## src/rtl/regfile_pkg.sv

```systemverilog
// ============================================================================
// regfile_pkg : shared types and helpers for param_regfile_dump
// Rev 1.0     : initial release
// ============================================================================
`default_nettype none

package regfile_pkg;

  typedef enum logic [1:0] {
    ST_IDLE = 2'd0,
    ST_EMIT = 2'd1,
    ST_DONE = 2'd2
  } dump_state_e;

  localparam int PARITY_MAX_W = 256;

  // Even-parity bit: XOR of all data bits, so data plus this bit has even weight.
  function automatic logic even_parity(input logic [PARITY_MAX_W-1:0] value);
    return ^value;
  endfunction

endpackage

`default_nettype wire

```

## src/rtl/regfile_dump_seq.sv

```systemverilog
// ============================================================================
// regfile_dump_seq : dump FSM walking every register index over valid/ready
// Rev 1.0          : initial release
// ============================================================================
`default_nettype none

module regfile_dump_seq
  import regfile_pkg::*;
#(
  parameter int NUM_REGS = 8,
  parameter int ADDR_W   = 3
) (
  input  logic              clk,
  input  logic              rst_n,
  input  logic              ena,
  input  logic              dump_start,
  input  logic              dump_ready,
  output logic              dump_valid,
  output logic [ADDR_W-1:0] dump_addr,
  output logic              dump_busy,
  output logic              dump_done
);

  localparam logic [ADDR_W-1:0] LAST_ADDR = ADDR_W'(NUM_REGS - 1);

  dump_state_e       state_q, state_d;
  logic [ADDR_W-1:0] addr_q, addr_d;

  always_ff @(posedge clk or negedge rst_n) begin
    if (!rst_n) begin
      state_q <= ST_IDLE;
      addr_q  <= '0;
    end else begin
      state_q <= state_d;
      addr_q  <= addr_d;
    end
  end

  always_comb begin
    state_d    = state_q;
    addr_d     = addr_q;
    dump_valid = 1'b0;
    dump_busy  = 1'b0;
    dump_done  = 1'b0;
    case (state_q)
      ST_IDLE: begin
        if (ena && dump_start) begin
          state_d = ST_EMIT;
          addr_d  = '0;
        end
      end
      ST_EMIT: begin
        dump_valid = 1'b1;
        dump_busy  = 1'b1;
        if (ena && dump_ready) begin
          if (addr_q == LAST_ADDR) begin
            state_d = ST_DONE;
          end else begin
            addr_d = addr_q + ADDR_W'(1);
          end
        end
      end
      ST_DONE: begin
        // Leaves unconditionally so the done pulse is exactly one cycle wide.
        dump_busy = 1'b1;
        dump_done = 1'b1;
        state_d   = ST_IDLE;
      end
      default: state_d = ST_IDLE;
    endcase
  end

  assign dump_addr = addr_q;

endmodule

`default_nettype wire

```

## src/rtl/param_regfile_dump.sv

```systemverilog
// ============================================================================
// param_regfile_dump : parametrised register file, bypassed read ports, dump
//                      streamer; optional parity under REGFILE_PARITY_EN
// Rev 1.0            : initial release
// ============================================================================
`default_nettype none

module param_regfile_dump
  import regfile_pkg::*;
#(
  parameter  int DATA_W   = 8,
  parameter  int NUM_REGS = 8,
  parameter  int NUM_RD   = 2,
  parameter  int R0_ZERO  = 0,
  localparam int ADDR_W   = $clog2(NUM_REGS)
) (
  input  logic                     clk,
  input  logic                     rst_n,
  input  logic                     ena,
  input  logic                     wr_en,
  input  logic [ADDR_W-1:0]        wr_addr,
  input  logic [DATA_W-1:0]        wr_data,
  input  logic [NUM_RD*ADDR_W-1:0] rd_addr,
  output logic [NUM_RD*DATA_W-1:0] rd_data,
  input  logic                     dump_start,
  output logic                     dump_valid,
  input  logic                     dump_ready,
  output logic [ADDR_W-1:0]        dump_addr,
  output logic [DATA_W-1:0]        dump_data,
  output logic                     dump_busy,
  output logic                     dump_done,
`ifdef REGFILE_PARITY_EN
  input  logic                     par_inject,
`endif
  output logic                     par_err
);

  localparam int              NUM_PORTS    = NUM_RD + 1;
  localparam logic [ADDR_W:0] NUM_REGS_EXT = (ADDR_W + 1)'(NUM_REGS);

  logic [DATA_W-1:0] mem_q [NUM_REGS];
  logic              wr_ok;

  assign wr_ok = ena && wr_en && ({1'b0, wr_addr} < NUM_REGS_EXT)
                 && !((R0_ZERO != 0) && (wr_addr == '0));

  always_ff @(posedge clk or negedge rst_n) begin
    if (!rst_n) begin
      for (int i = 0; i < NUM_REGS; i++) mem_q[i] <= '0;
    end else if (wr_ok) begin
      mem_q[wr_addr] <= wr_data;
    end
  end

  regfile_dump_seq #(
    .NUM_REGS (NUM_REGS),
    .ADDR_W   (ADDR_W)
  ) u_dump_seq (
    .clk        (clk),
    .rst_n      (rst_n),
    .ena        (ena),
    .dump_start (dump_start),
    .dump_ready (dump_ready),
    .dump_valid (dump_valid),
    .dump_addr  (dump_addr),
    .dump_busy  (dump_busy),
    .dump_done  (dump_done)
  );

`ifdef REGFILE_PARITY_EN
  logic                 par_q [NUM_REGS];
  logic                 par_err_q;
  logic [NUM_PORTS-1:0] par_bad;

  always_ff @(posedge clk or negedge rst_n) begin
    if (!rst_n) begin
      for (int i = 0; i < NUM_REGS; i++) par_q[i] <= 1'b0;
      par_err_q <= 1'b0;
    end else begin
      if (wr_ok) par_q[wr_addr] <= even_parity(PARITY_MAX_W'(wr_data)) ^ par_inject;
      if (|par_bad) par_err_q <= 1'b1;
    end
  end

  assign par_err = par_err_q;
`else
  assign par_err = 1'b0;
`endif

  // Port index NUM_RD is the dump path; it shares the read/bypass logic.
  for (genvar k = 0; k < NUM_PORTS; k++) begin : g_port
    logic [ADDR_W-1:0] addr;
    logic [DATA_W-1:0] val;
    logic              in_rng;
    logic              forced0;
    logic              byp;

    if (k < NUM_RD) begin : g_rd
      assign addr                        = rd_addr[k*ADDR_W +: ADDR_W];
      assign rd_data[k*DATA_W +: DATA_W] = val;
    end else begin : g_dump
      assign addr      = dump_addr;
      assign dump_data = val;
    end

    assign in_rng  = ({1'b0, addr} < NUM_REGS_EXT);
    assign forced0 = (R0_ZERO != 0) && (addr == '0);
    assign byp     = wr_ok && (wr_addr == addr);
    assign val     = (!in_rng || forced0) ? '0 : (byp ? wr_data : mem_q[addr]);

`ifdef REGFILE_PARITY_EN
    assign par_bad[k] = ena && ((k < NUM_RD) || dump_valid) && in_rng && !forced0 && !byp
                        && (even_parity(PARITY_MAX_W'(mem_q[addr])) != par_q[addr]);
`endif
  end

endmodule

`default_nettype wire

```

## config.mk

```make
export PLATFORM = ihp-sg13g2
export DESIGN_NAME = param_regfile_dump
export DESIGN_NICKNAME = d
export VERILOG_FILES = /design/src/rtl/regfile_pkg.sv /design/src/rtl/regfile_dump_seq.sv /design/src/rtl/param_regfile_dump.sv
export SDC_FILE = /design/constraint.sdc
export NUM_CORES = 1
export LEC_CHECK = 0
export BUFFER_PORTS_ARGS = -buffer_cell sg13g2_buf_2
export CAP_MARGIN = 10
export CORE_MARGIN = 20
export CORE_UTILIZATION = 60
export DETAILED_ROUTE_END_ITERATION = 6
export PLACE_DENSITY_LB_ADDON = 0.08
export SLEW_MARGIN = 15
export SYNTH_ARGS = -nofsm -noshare
export SYNTH_HDL_FRONTEND = slang
export SYNTH_HIERARCHICAL = 1
export SYNTH_SLANG_ARGS = --single-unit
```

## constraint.sdc

```tcl
create_clock -name clk -period 1.11 [get_ports clk]
set_input_delay 0 -clock clk [delete_from_list [all_inputs] [get_ports clk]]
set_output_delay 0 -clock clk [all_outputs]
set_load 0.03 [all_outputs]
```

### Yosys cells after proc, flatten, opt, wreduce, memory -nomap -nowiden

Cells that the tools add are included.

* add/sub/neg operators: 1
* magnitude comparators: 5
* eq/ne operators: 10
* muxes and demuxes: 26
* bitwise operators: 4
* reduce and logical (&&, ||, !) cells: 12

Operators with widths (number)
* 8-bit 2-to-1 mux: 10
* 8-bit binary-select mux with 3-bit select: 3
* 64-bit bitwise mux: 1
* 8-bit demux with 3-bit select: 1
* 4-bit >= comparator, second input constant: 4
* 3-bit NOT with 4-bit output: 4
* 3-bit == test: 3
* 3-bit 2-to-1 mux: 3
* 1-bit logical AND: 7
* 2-bit 2-to-1 mux: 3
* 2-bit by 1-bit != test with 1-bit output, second input constant: 3
* 3-bit one-hot mux with 2 select lines: 1
* 4-bit by 1-bit less-than comparator with 1-bit output, second input constant: 1
* 2-bit one-hot mux with 2 select lines: 1
* 4-bit AND reduction: 1
* 3-bit by 1-bit adder with 3-bit output, second input constant: 1
* 3-bit == test, second input constant: 1
* 1-bit 2-to-1 mux: 3
* 3-bit AND reduction: 1
* 2-bit by 1-bit == test with 1-bit output, second input constant: 1
* 2-bit == test, second input constant: 1
* 2-bit zero test: 1
* 2-bit != test, second input constant: 1
* 2-bit nonzero test: 1
* 2-bit OR reduction: 1

* register bits after elaboration: 69
* input bits: 23
* output and inout port bits: 31
* word-level logic and storage cells: 68

### Depth between registers and ports, before layout

Gate-level depths: netlist (run 1).

* word-level depth: 6
* mapped depth: 5
* mapped depth without buffers: 3

### Hierarchy

The synthesis (run 1) kept the hierarchy.

By module, submodules not included
* param_regfile_dump: times used 1, cells each 290, area an instance 8141.2 um2, seq. area each 3135.3 um2
* regfile_dump_seq: times used 1, cells each 29, area an instance 488.0 um2, seq. area each 244.9 um2

### Worst setup path after synthesis (run 1)

OpenSTA, ideal clock, no wires.

* path kind: reg-to-output
* start point: register u_dump_seq.addr_q[2], in the netlist u_dump_seq/dump_addr[2]
* end point: output dump_data[0]
* arrival: 1077 ps
* required time: 1110 ps
* slack: 33 ps
* cell stages (with the launch flop): 6
* buffers on the path: 2
* cells stage by stage: dfrbpq_1 buf_16 buf_16 mux4_1 mux2_1 mux2_1

* longest elaborated chain between the ends: 5
* elaborated cells between the ends (all ways): 7
* those cells by class: eq/ne (1); mux (4); bitwise (1); reduce/logical (1)

Ends and longest elaborated chain
* start: declaration: RTL line regfile_dump_seq.sv:27 `logic [ADDR_W-1:0] addr_q, addr_d;`
* start signal: assignment: RTL line regfile_dump_seq.sv:35 `addr_q <= addr_d;`
* 3-bit NOT with 4-bit output (implied by the code): RTL line param_regfile_dump.sv:109 `assign val = (!in_rng || forced0) ? '0 : (byp ? wr_data : mem_q[addr]);`
* 8-bit binary-select mux with 3-bit select: RTL line param_regfile_dump.sv:109
* 8-bit 2-to-1 mux (implied by the code) (2 in a row): RTL line param_regfile_dump.sv:109
* 8-bit 2-to-1 mux *: RTL line param_regfile_dump.sv:109
* end: declaration: RTL line param_regfile_dump.sv:29 `output logic [DATA_W-1:0] dump_data,`

Every way passes the cells marked *; elsewhere a longest branch is shown, timed or not. The select of a mux whose other input is x is not followed.

### Worst setup path in the final report (run 1)

* start point: register u_dump_seq.addr_q[2], in the netlist u_dump_seq/dump_addr[2]
* end point: output dump_data[2]

The elaborated chain is that of the path after synthesis.

==> results of run 1 <==
sequential cells by signal (all words and copies together), names as in the netlist:
register              count
mem_q                    64
u_dump_seq/dump_addr      3
u_dump_seq/state_q        2
timing repair:
item / 4_1_cts / 5_1_grt
setup buffers: 2 / 10
pin swaps: 1 / 0
hold endpoints to repair: 31 / 0
hold buffers: 9 / 0
resized for setup: 28 / 61
setup endpoints to repair: 13 / 24
kinds of logic after synthesis:
family / after synthesis / synth area share (%)
xor+xnor: 9 / 1.514
mux: 162 / 45.16
simple gates: 32 / 4.331
other cells: 1 / 0.08410
flops: 69 / 39.17
compound gates: 5 / 0.5883
buf+inv: 41 / 9.146
area by class of cell:
class / count / share of cell area, %
Timing Repair Buffer: 139 / 15.17
Inverter: 3 / 0.1649
Multi-Input combinational cell: 208 / 44.95
Tie cell: 1 / 0.07327
Clock inverter: 11 / 0.6045
Sequential cell: 69 / 35.08
Clock buffer: 17 / 3.957
Yosys cell counts (all sizes together):
cell type	n	share of area, %
or2	2	0.23
nor2	4	0.34
mux4	48	21
tielo	1	0.084
nor4	3	0.76
nand2b	3	0.38
o21ai	2	0.21
nand3	3	0.32
xor2	9	1.5
buf	38	9.0
mux2	114	24
dfrbpq	69	39
nor3	4	0.76
nand3b	1	0.15
and3	3	0.44
a21oi	1	0.11
inv	3	0.19
nor2b	2	0.25
a21o	1	0.15
and2	2	0.21
nand2	5	0.50
a22oi	1	0.13
power breakdown:
part           switching [mW]  total [mW]  internal [mW]
logic                    1.53        3.79           2.25
registers               0.399        4.63           4.23
clock network           0.745        1.86           1.11
total                    2.68        10.3           7.60
worst min-delay path: cells and delay by family:
kind,cells,cell delay [ns]
mux,1,0.12
compound gates,1,0.08
buf+inv,1,0.06
simple gates,1,0.05
how the worst max path moves through the flow:
stage,slack [ns],cells after the start,end,start
finish,-0.18,5,dump_data[2],u_dump_seq/dump_addr[2]
global route,-0.24,5,dump_data[2],u_dump_seq/dump_addr[2]
CTS,-0.19,5,dump_data[2],u_dump_seq/dump_addr[2]
detailed placement,0.07,5,dump_data[3],u_dump_seq/dump_addr[2]
global placement,0.08,5,dump_data[3],u_dump_seq/dump_addr[2]
floorplan,0.03,5,dump_data[0],u_dump_seq/dump_addr[2]
layer usage:
layer / GRT usage (%) / vias to the layer above / wire, microns
Metal4: 0 / 0 / 347
Metal5: 0 / - / 0
Metal3: 13.94 / 69 / 7132
Metal1: - / 1571 / -
Metal2: 23.22 / 1462 / 9577
==> impl_metrics.xml, run 1 <==
<?xml version="1.0" encoding="UTF-8"?>
<metrics>
  <group name="floorplanning">
    <metric name="floorplan.tapcells" unit="">0</metric>
    <metric name="initial_utilization" unit="%">61.61</metric>
    <metric name="placeableCoreArea" unit="sq um">14010</metric>
    <metric name="design.die.area" unit="sq um">25580</metric>
    <metric name="pin_count" unit="">54</metric>
    <metric name="die_height" unit="microns">159.9</metric>
    <metric name="rows" unit="">31</metric>
    <metric name="floorplan.die.width" unit="microns">159.9</metric>
  </group>
  <group name="timing">
    <metric name="final_hold_fails" unit="">0</metric>
    <metric name="finalSetupViolCount" unit="">8</metric>
    <metric name="setup_ws" unit="ns">-0.1774</metric>
    <metric name="finalClockSkew" unit="ns">0.003570</metric>
    <metric name="final.period_utilization" unit="%">116.0</metric>
    <metric name="rsz_0062_raised_after_global_routing" unit="">yes</metric>
    <metric name="period_needed" unit="ns">1.287</metric>
    <metric name="worst-slew-pin-transition" unit="ns">0.3265</metric>
    <metric name="fmaxAchievable" unit="GHz">0.7767</metric>
    <metric name="slew_viol_final" unit="">0</metric>
    <metric name="max-slew-margin-rel" unit="%">86.98</metric>
    <metric name="timing.hold.ws" unit="ns">0.02938</metric>
    <metric name="fanout_violations" unit="">1</metric>
    <metric name="final.setup.tns" unit="ns">-1.238</metric>
  </group>
  <group name="clocking">
    <metric name="clk_path_buf_depth" unit="">2</metric>
    <metric name="tritoncts.num_buffers" unit="">17</metric>
    <metric name="clk_pin_slew" unit="ns">0.04</metric>
    <metric name="cts_htree_levels" unit="">4</metric>
    <metric name="numClockSinks" unit="">69</metric>
    <metric name="clock_latency_of_the_later_clocked_register_in_the_worst_skew_pair" unit="ns">0.33</metric>
    <metric name="master_cell_of_the_clock_root_buffer" unit="">buf_4</metric>
    <metric name="cts_tree" unit="">built</metric>
  </group>
  <group name="logic_synthesis">
    <metric name="yosys.cell_types.count" unit="">30</metric>
    <metric name="synth_nets" unit="">342</metric>
    <metric name="synth.yosys.warnings" unit="">4</metric>
    <metric name="synth_seq_cells" unit="">69</metric>
    <metric name="netlist_area" unit="sq um">8629</metric>
    <metric name="synthesis.instances" unit="">319</metric>
    <metric name="synth_area_per_cell" unit="sq um">27.05</metric>
    <metric name="fraction_of_the_yosys_area_taken_by_sequential_cells" unit="%">39.17</metric>
  </group>
  <group name="finish">
    <metric name="postLayoutCoreUtil" unit="%">70.72</metric>
    <metric name="multi_input_comb_area" unit="sq um">4453</metric>
    <metric name="fillers" unit="">595</metric>
    <metric name="final_common_cell" unit="">mux2_1</metric>
    <metric name="antennaDiodeCount" unit="">0</metric>
    <metric name="layout-drive-gt1-share" unit="%">34.60</metric>
    <metric name="nets" unit="">462</metric>
    <metric name="final-seq-area" unit="sq um">3475</metric>
    <metric name="mostFrequentLayoutCells" unit="">114 x mux2_1, 56 x buf_1, 52 x dfrbpq_2</metric>
    <metric name="count_of_placed_standard_cells_in_the_final_layout_fillers_left_out" unit="">448</metric>
    <metric name="final_area" unit="sq um">9905</metric>
    <metric name="area_delta_synth_final" unit="%">14.78</metric>
  </group>
  <group name="setup_path">
    <metric name="critical_path_peak_fanout" unit="">5</metric>
    <metric name="critical_path_required" unit="ns">1.11</metric>
    <metric name="crit_family" unit="">buffers and inverters</metric>
    <metric name="crit_reg_reg_startpoint" unit="">u_dump_seq/dump_addr[1]</metric>
    <metric name="timing.critical_path.arrival" unit="ns">1.29</metric>
    <metric name="critical_path.endpoint_type" unit="">output port</metric>
    <metric name="cp_slowest_cell" unit="">dfrbpq_2</metric>
    <metric name="reg2reg_setup_slack" unit="ns">0.20</metric>
    <metric name="worstRegToRegCells" unit="">4</metric>
    <metric name="crit_type" unit="">reg2out</metric>
    <metric name="worstPathCellList" unit="">xor2_1 &gt; nor4_2 &gt; buf_2 &gt; mux2_1 &gt; buf_4</metric>
    <metric name="cp_num_buf_inv" unit="">2</metric>
    <metric name="critPathLaunchType" unit="">register</metric>
    <metric name="timing.critical_path.slowest_cell_delay" unit="ns">0.24</metric>
    <metric name="worstReg2RegEnd" unit="">u_dump_seq/state_q[1]</metric>
  </group>
  <group name="placed_design">
    <metric name="placement.io_buffers" unit="">52</metric>
    <metric name="placement.cell_area" unit="sq um">8914</metric>
    <metric name="gpl.final_weighted_congestion" unit="">0.5113</metric>
    <metric name="placedCellCount" unit="">399</metric>
    <metric name="dpl_worst_slack" unit="ns">0.06836</metric>
    <metric name="place.detailed.hpwl" unit="mm">12.64</metric>
  </group>
  <group name="flow_run">
    <metric name="drv.max_cap_violation_count" unit="">0</metric>
  </group>
  <group name="run_status">
    <metric name="violations" unit="">max-fanout violations, negative setup slack</metric>
    <metric name="status" unit="">complete, but fails checks</metric>
  </group>
  <group name="pwr">
    <metric name="irDropWorstVdd" unit="mV">9.827</metric>
    <metric name="static-leakage-power" unit="nW">338.9</metric>
    <metric name="design_power_total" unit="mW">10.27</metric>
    <metric name="power_density" unit="nW/um^2">1037</metric>
  </group>
  <group name="routing">
    <metric name="drc" unit="">0</metric>
    <metric name="ant_nets" unit="">0</metric>
    <metric name="post_dr_vias_cell" unit="">6.924</metric>
    <metric name="route.vias.total" unit="">3102</metric>
    <metric name="wire_length_reported_by_the_detailed_router" unit="mm">17.06</metric>
    <metric name="drtPass1Iterations" unit="">4</metric>
    <metric name="detailed_route_iter0_violations" unit="">182</metric>
    <metric name="detail_route.wl_per_cell" unit="microns">38.07</metric>
  </group>
  <group name="min_path">
    <metric name="worst_hold_startpoint" unit="">dump_ready</metric>
    <metric name="holdCritPathClass" unit="">in2reg</metric>
    <metric name="worst_hold_stages" unit="">4</metric>
    <metric name="timing.hold.worst_endpoint" unit="">u_dump_seq/dump_addr[1]</metric>
  </group>
  <group name="global_route">
    <metric name="grt_max_degree" unit="">17</metric>
    <metric name="grt_overflow_total" unit="">0</metric>
    <metric name="antenna_found_initial" unit="">0</metric>
    <metric name="grt_pass1_vias" unit="">3295</metric>
    <metric name="grt_pass1_wl" unit="mm">25.24</metric>
    <metric name="groute.usage.overall" unit="%">9.013</metric>
  </group>
</metrics>
Power figures use the tool's default switching activity.
==> run 2, diff against run 1 <==
- CORE_UTILIZATION: 60 -> 35
==> run 2 against run 1 <==
The run still ends with max-fanout violations, negative setup slack unresolved. Cell area up 1.8%. Wire length rose by 5.5%. Global-route usage shrank 2.7 points. Maximum frequency rose by 1.7%. Combinational power about the same. Die area is 52% higher. Cell count down 3.8%.
==> impl_metrics.xml, run 2 (synthesis results as in run 1) <==
<?xml version="1.0" encoding="UTF-8"?>
<metrics>
  <group name="timing">
    <metric name="finalSetupViolCount" unit="">8</metric>
    <metric name="max-slew-margin-rel" unit="%">89.10</metric>
    <metric name="worst-slew-pin-transition" unit="ns">0.2733</metric>
    <metric name="final_hold_fails" unit="">0</metric>
    <metric name="rsz_0062_raised_after_global_routing" unit="">yes</metric>
    <metric name="finalClockSkew" unit="ns">0.002853</metric>
    <metric name="fmaxAchievable" unit="GHz">0.7897</metric>
    <metric name="fanout_violations" unit="">1</metric>
    <metric name="period_needed" unit="ns">1.266</metric>
    <metric name="final.setup.tns" unit="ns">-1.100</metric>
    <metric name="setup_ws" unit="ns">-0.1564</metric>
    <metric name="slew_viol_final" unit="">0</metric>
    <metric name="final.period_utilization" unit="%">114.1</metric>
  </group>
  <group name="routing">
    <metric name="drc" unit="">0</metric>
    <metric name="post_dr_vias_cell" unit="">6.863</metric>
    <metric name="ant_nets" unit="">0</metric>
    <metric name="detail_route.wl_per_cell" unit="microns">41.74</metric>
    <metric name="wire_length_reported_by_the_detailed_router" unit="mm">17.99</metric>
    <metric name="drtPass1Iterations" unit="">4</metric>
    <metric name="detailed_route_iter0_violations" unit="">119</metric>
    <metric name="route.vias.total" unit="">2958</metric>
  </group>
  <group name="clocking">
    <metric name="master_cell_of_the_clock_root_buffer" unit="">buf_8</metric>
    <metric name="numClockSinks" unit="">69</metric>
    <metric name="cts_htree_levels" unit="">4</metric>
    <metric name="clk_path_buf_depth" unit="">2</metric>
    <metric name="clock_latency_of_the_later_clocked_register_in_the_worst_skew_pair" unit="ns">0.29</metric>
    <metric name="tritoncts.num_buffers" unit="">17</metric>
    <metric name="clk_pin_slew" unit="ns">0.03</metric>
    <metric name="cts_tree" unit="">built</metric>
  </group>
  <group name="finish">
    <metric name="antennaDiodeCount" unit="">0</metric>
    <metric name="nets" unit="">445</metric>
    <metric name="count_of_placed_standard_cells_in_the_final_layout_fillers_left_out" unit="">431</metric>
    <metric name="mostFrequentLayoutCells" unit="">114 x mux2_1, 52 x buf_2, 50 x dfrbpq_1</metric>
    <metric name="largest_register_ffs" unit="">64</metric>
    <metric name="postLayoutCoreUtil" unit="%">42.61</metric>
    <metric name="layout-drive-gt1-share" unit="%">30.39</metric>
    <metric name="area_delta_synth_final" unit="%">16.82</metric>
    <metric name="largest_register" unit="">mem_q</metric>
    <metric name="final_common_cell" unit="">mux2_1</metric>
  </group>
  <group name="floorplanning">
    <metric name="floorplan.tapcells" unit="">0</metric>
    <metric name="die_height" unit="microns">197.0</metric>
    <metric name="floorplan.die.width" unit="microns">197.0</metric>
    <metric name="initial_utilization" unit="%">36.47</metric>
    <metric name="pin_count" unit="">54</metric>
    <metric name="rows" unit="">40</metric>
    <metric name="design.die.area" unit="sq um">38820</metric>
    <metric name="placeableCoreArea" unit="sq um">23660</metric>
  </group>
  <group name="setup_path">
    <metric name="crit_type" unit="">reg2out</metric>
    <metric name="timing.critical_path.arrival" unit="ns">1.27</metric>
    <metric name="crit_family" unit="">multiplexers</metric>
    <metric name="worst_path_most_repeated_cell" unit="">mux2_1</metric>
    <metric name="critical_path.endpoint_type" unit="">output port</metric>
    <metric name="critical_path_peak_fanout" unit="">6</metric>
    <metric name="worstRegToRegCells" unit="">6</metric>
    <metric name="critPathLaunchType" unit="">register</metric>
    <metric name="critical_path_required" unit="ns">1.11</metric>
    <metric name="cp_num_buf_inv" unit="">2</metric>
    <metric name="timing.critical_path.depth" unit="">5</metric>
    <metric name="cp_slowest_cell" unit="">mux4_1</metric>
    <metric name="worstPathCellList" unit="">buf_4 &gt; mux4_1 &gt; mux2_1 &gt; mux2_1 &gt; buf_2</metric>
    <metric name="timing.critical_path.slowest_cell_delay" unit="ns">0.24</metric>
  </group>
  <group name="global_route">
    <metric name="grt_max_degree" unit="">17</metric>
    <metric name="grt.metal2_usage" unit="%">16.03</metric>
    <metric name="grt-busiest-layer" unit="">Metal2</metric>
    <metric name="grt_overflow_total" unit="">0</metric>
    <metric name="grt_pass1_vias" unit="">3269</metric>
    <metric name="grt_pass1_wl" unit="mm">26.66</metric>
    <metric name="global_routing_usage_on_metal4" unit="%">0.2054</metric>
    <metric name="groute.usage.overall" unit="%">6.355</metric>
    <metric name="metal3_usage" unit="%">9.892</metric>
    <metric name="antenna_found_initial" unit="">0</metric>
  </group>
  <group name="pwr">
    <metric name="power_density" unit="nW/um^2">1135</metric>
    <metric name="irDropWorstVdd" unit="mV">17.68</metric>
    <metric name="static-leakage-power" unit="nW">929.3</metric>
    <metric name="design_power_total" unit="mW">11.45</metric>
  </group>
  <group name="run_status">
    <metric name="violations" unit="">max-fanout violations, negative setup slack</metric>
    <metric name="status" unit="">complete, but fails checks</metric>
  </group>
  <group name="placed_design">
    <metric name="placedCellCount" unit="">391</metric>
    <metric name="placement.io_buffers" unit="">52</metric>
    <metric name="gpl.final_weighted_congestion" unit="">0.5045</metric>
    <metric name="dpl_worst_slack" unit="ns">0.06877</metric>
    <metric name="place.detailed.hpwl" unit="mm">13.44</metric>
  </group>
  <group name="min_path">
    <metric name="worst_hold_stages" unit="">4</metric>
    <metric name="holdCritPathClass" unit="">in2reg</metric>
  </group>
  <group name="flow_run">
    <metric name="drv.max_cap_violation_count" unit="">0</metric>
  </group>
</metrics>
-- run 2: cell count changes in the layout (fill, tap and decap cells not counted) --
cell      before  now
buf_1         56   30
buf_8         25    8
buf_16         0   17
buf_4         28   23
dfrbpq_1      17   50
dfrbpq_2      52   19
buf_2         38   52
-- run 2: report_power, final --
part | total (mW) | internal (mW) | switching (mW)
combinational | 3.80 | 2.24 | 1.56
clock | 3.10 | 2.18 | 0.917
sequential | 4.54 | 4.17 | 0.374
total | 11.4 | 8.59 | 2.85
-- run 2: tightest hold or removal path, cell delays in order --
cell and delay (ns):
buf_2 0.09, nor2b_2 0.11, nand3_1 0.06, o21ai_1 0.04
-- run 2: worst paths after layout --
kind,from,to,slack [ns]
worst max-delay path,u_dump_seq/dump_addr[2],dump_data[0],-0.16
worst min-delay path,ena,u_dump_seq/state_q[0],0.05
worst max register to register,u_dump_seq/dump_addr[2],u_dump_seq/dump_addr[0],0.17
worst min register to register,mem_q[28],mem_q[28],0.34
max in group asynchronous,rst_n,mem_q[25],0.35
min in group asynchronous,rst_n,mem_q[36],0.34
-- run 2: repair_timing --
action                                  CTS  global route
pin swaps                                 0             1
hold buffers                              9             0
gates resized for setup                  11            33
setup buffers                             0             3
endpoints found under the hold margin    23             0
endpoints found under the setup margin    8            22
-- run 2: final cells by class --
| cell class | instances | area [sq um] |
|---|---|---|
| inverters | 3 | 16.33 |
| repair buffers | 122 | 1381 |
| fillers | 1381 | 13580 |
| clock inverters | 11 | 59.88 |
| multi-input cells | 208 | 4453 |
| flip-flops and latches | 69 | 3415 |
| tie cells | 1 | 7.258 |
| clock buffers | 17 | 749.3 |
-- run 2: per-stage QoR --
step | hold slack (ns) | instance area (sq um)
after floorplan | 0.09701 | 8629
after global placement | 0.2039 | 8911
after detailed placement | 0.2029 | 8911
after CTS | 0.02892 | 9936
after global routing | 0.03534 | 10080
final | 0.04748 | 10080
-- run 2: per-layer routing --
layer	vias to the layer above	wire [microns]
Metal3	41	7757
Metal2	1382	9956
Metal1	1535	-
Metal5	-	0
Metal4	0	277
==> run 3, diff against run 2 <==
- clock period: 1.11 -> 1.35 ns (I/O delays scaled with it)
==> run 3 against run 2 <==
The flow finishes with violations (max-fanout violations). Critical path depth up 1. Sequential share of layout area up 0.55 points. Hold slack better by 0.0076 ns. Power down 19%. Clock skew down 0.0017 ns. Wire length up 4.9%. Register-to-register slack better by 0.20 ns. Cell count unchanged. Largest cell class unchanged. Non-clock buffer count unchanged. First-iteration DRC count up 3.4%.
==> impl_metrics.xml, run 3 (synthesis results as in run 1) <==
<?xml version="1.0" encoding="UTF-8"?>
<metrics>
  <group name="pwr">
    <metric name="clock_power_share" unit="%">27.8</metric>
    <metric name="sequentialPowerShare" unit="%">40.5</metric>
    <metric name="power_switching" unit="mW">2.364</metric>
    <metric name="irDropWorstVdd" unit="mV">6.166</metric>
    <metric name="power_report.internal_total" unit="mW">6.863</metric>
    <metric name="static-leakage-power" unit="nW">937.1</metric>
    <metric name="power_density" unit="nW/um^2">938.3</metric>
    <metric name="design_power_total" unit="mW">9.227</metric>
    <metric name="sw_share" unit="%">25.62</metric>
    <metric name="p_comb_share" unit="%">31.6</metric>
  </group>
  <group name="routing">
    <metric name="post_dr_vias_cell" unit="">6.998</metric>
    <metric name="detailed_route_iter0_violations" unit="">123</metric>
    <metric name="metal4_routed_length" unit="microns">215</metric>
    <metric name="drc" unit="">0</metric>
    <metric name="detail_route.wirelength.metal2" unit="mm">10.15</metric>
    <metric name="wire_length_reported_by_the_detailed_router" unit="mm">18.88</metric>
    <metric name="ant_nets" unit="">0</metric>
    <metric name="detail_route.wl_per_cell" unit="microns">43.79</metric>
    <metric name="dr_wl_metal3" unit="mm">8.512</metric>
    <metric name="route.vias.total" unit="">3016</metric>
    <metric name="drtPass1Iterations" unit="">4</metric>
  </group>
  <group name="clocking">
    <metric name="clock_latency_of_the_later_clocked_register_in_the_worst_skew_pair" unit="ns">0.30</metric>
    <metric name="master_cell_of_the_clock_root_buffer" unit="">buf_8</metric>
    <metric name="clk_path_buf_depth" unit="">2</metric>
    <metric name="numClockSinks" unit="">69</metric>
    <metric name="cts_tree" unit="">built</metric>
    <metric name="tritoncts.num_buffers" unit="">17</metric>
    <metric name="clk_pin_slew" unit="ns">0.03</metric>
    <metric name="cts_htree_levels" unit="">4</metric>
  </group>
  <group name="setup_path">
    <metric name="critical_path.endpoint_type" unit="">output port</metric>
    <metric name="reg2reg_setup_slack" unit="ns">0.37</metric>
    <metric name="cp_slowest_cell" unit="">dfrbpq_2</metric>
    <metric name="worst_path_most_repeated_cell" unit="">buf_2</metric>
    <metric name="crit_type" unit="">reg2out</metric>
    <metric name="timing.critical_path.slowest_cell_delay" unit="ns">0.22</metric>
    <metric name="worstRegToRegCells" unit="">5</metric>
    <metric name="crit_reg_reg_startpoint" unit="">u_dump_seq/dump_addr[0]</metric>
    <metric name="crit_family" unit="">buffers and inverters</metric>
    <metric name="critical_path_required" unit="ns">1.35</metric>
    <metric name="critical_path_peak_fanout" unit="">5</metric>
    <metric name="critPathLaunchType" unit="">register</metric>
    <metric name="cp_num_buf_inv" unit="">3</metric>
    <metric name="worstReg2RegEnd" unit="">u_dump_seq/dump_addr[2]</metric>
    <metric name="worstPathCellList" unit="">xor2_1 &gt; nor4_2 &gt; buf_2 &gt; buf_8 &gt; mux2_1 &gt; buf_2</metric>
    <metric name="timing.critical_path.arrival" unit="ns">1.28</metric>
  </group>
  <group name="finish">
    <metric name="antennaDiodeCount" unit="">0</metric>
    <metric name="layout-drive-gt1-share" unit="%">23.90</metric>
    <metric name="nets" unit="">445</metric>
    <metric name="postLayoutCoreUtil" unit="%">41.56</metric>
    <metric name="area_delta_synth_final" unit="%">13.96</metric>
    <metric name="largest_register_ffs" unit="">64</metric>
    <metric name="fillers" unit="">1401</metric>
    <metric name="mostFrequentLayoutCells" unit="">114 x mux2_1, 66 x dfrbpq_1, 62 x buf_2</metric>
    <metric name="final_common_cell" unit="">mux2_1</metric>
    <metric name="count_of_placed_standard_cells_in_the_final_layout_fillers_left_out" unit="">431</metric>
    <metric name="largest_register" unit="">mem_q</metric>
  </group>
  <group name="floorplanning">
    <metric name="placeableCoreArea" unit="sq um">23660</metric>
    <metric name="design.die.area" unit="sq um">38820</metric>
    <metric name="floorplan.tapcells" unit="">0</metric>
    <metric name="floorplan.die.width" unit="microns">197.0</metric>
    <metric name="die_height" unit="microns">197.0</metric>
    <metric name="initial_utilization" unit="%">36.47</metric>
    <metric name="pin_count" unit="">54</metric>
    <metric name="rows" unit="">40</metric>
  </group>
  <group name="global_route">
    <metric name="antenna_found_initial" unit="">0</metric>
    <metric name="grt_overflow_total" unit="">0</metric>
    <metric name="groute.usage.overall" unit="%">6.648</metric>
    <metric name="grt_pass1_vias" unit="">3271</metric>
    <metric name="grt_pass1_wl" unit="mm">27.32</metric>
    <metric name="grt_max_degree" unit="">17</metric>
  </group>
  <group name="timing">
    <metric name="period_needed" unit="ns">1.278</metric>
    <metric name="final.period_utilization" unit="%">94.65</metric>
    <metric name="slew_viol_final" unit="">0</metric>
    <metric name="finalSetupViolCount" unit="">0</metric>
    <metric name="final.setup.tns" unit="ns">0</metric>
    <metric name="worst-slew-pin-transition" unit="ns">0.3796</metric>
    <metric name="setup_ws" unit="ns">0.07217</metric>
    <metric name="finalClockSkew" unit="ns">0.001135</metric>
    <metric name="max-slew-margin-rel" unit="%">84.86</metric>
    <metric name="final_hold_fails" unit="">0</metric>
    <metric name="fmaxAchievable" unit="GHz">0.7826</metric>
    <metric name="fanout_violations" unit="">1</metric>
  </group>
  <group name="min_path">
    <metric name="holdCritPathClass" unit="">in2reg</metric>
    <metric name="worst_hold_startpoint" unit="">ena</metric>
    <metric name="timing.hold.worst_endpoint" unit="">u_dump_seq/state_q[0]</metric>
    <metric name="worst_hold_stages" unit="">4</metric>
  </group>
  <group name="run_status">
    <metric name="violations" unit="">max-fanout violations</metric>
    <metric name="status" unit="">complete, but fails checks</metric>
  </group>
  <group name="placed_design">
    <metric name="placedCellCount" unit="">392</metric>
    <metric name="place.detailed.hpwl" unit="mm">13.96</metric>
    <metric name="gpl.final_weighted_congestion" unit="">0.5063</metric>
    <metric name="placement.io_buffers" unit="">52</metric>
    <metric name="dpl_worst_slack" unit="ns">0.2416</metric>
  </group>
  <group name="flow_run">
    <metric name="drv.max_cap_violation_count" unit="">0</metric>
  </group>
</metrics>
[run 3: what timing repair did]
item,CTS,global route
resized for setup,8,7
hold buffers,8,0
setup buffers,0,3
setup endpoints to repair,8,8
endpoints found under the hold margin,21,0
pin swaps,0,1
[run 3: per-stage QoR]
stage	instance area [sq um]	hold slack, ns
floorplan	8629	0.09701
global placement	8796	0.1985
detailed placement	8796	0.1983
CTS	9776	0.02488
global route	9834	0.05345
finish	9834	0.05511
[run 3: worst min-delay path: stages]
cell and delay [ns]:
buf_2 0.10, nor2b_2 0.11, nand3_1 0.06, o21ai_1 0.04
[run 3: worst max path at each step]
stage	start	end	cells past startpoint
CTS	u_dump_seq/dump_addr[2]	dump_data[5]	5
floorplan	u_dump_seq/dump_addr[2]	dump_data[0]	5
finish	u_dump_seq/dump_addr[1]	dump_data[2]	6
detailed placement	u_dump_seq/dump_addr[2]	dump_data[4]	5
global placement	u_dump_seq/dump_addr[2]	dump_data[0]	5
global route	u_dump_seq/dump_addr[1]	dump_data[2]	6
[run 3: area by class of cell]
type                            instances  area [sq um]  share of cell area, %
Multi-Input combinational cell        208          4453                  45.28
Clock buffer                           17         749.3                  7.620
Clock inverter                         11         59.88                 0.6089
Tie cell                                1         7.258                0.07380
Timing Repair Buffer                  122          1163                  11.83
Inverter                                3         16.33                 0.1661
Sequential cell                        69          3386                  34.43
[run 3: metal layers]
| metal | part of all wire (%) | up-vias | global-route usage (%) |
|---|---|---|---|
| Metal4 | 1.1 | 0 | 0.03423 |
| Metal3 | 45 | 27 | 10.64 |
| Metal5 | 0 | - | 0 |
| Metal2 | 54 | 1446 | 16.58 |
| Metal1 | - | 1543 | - |
[run 3: power by group through the flow]
| stage | clock network [mW] | logic [mW] | registers, mW |
|---|---|---|---|
| 2_1_floorplan | 0 | 2.26 | 3.68 |
| 3_3_place_gp | 0 | 2.86 | 3.75 |
| 3_5_place_dp | 0 | 2.85 | 3.76 |
| 4_1_cts | 2.61 | 2.91 | 3.74 |
| 5_1_grt | 2.70 | 3.11 | 3.80 |
| 6_report | 2.57 | 2.92 | 3.74 |
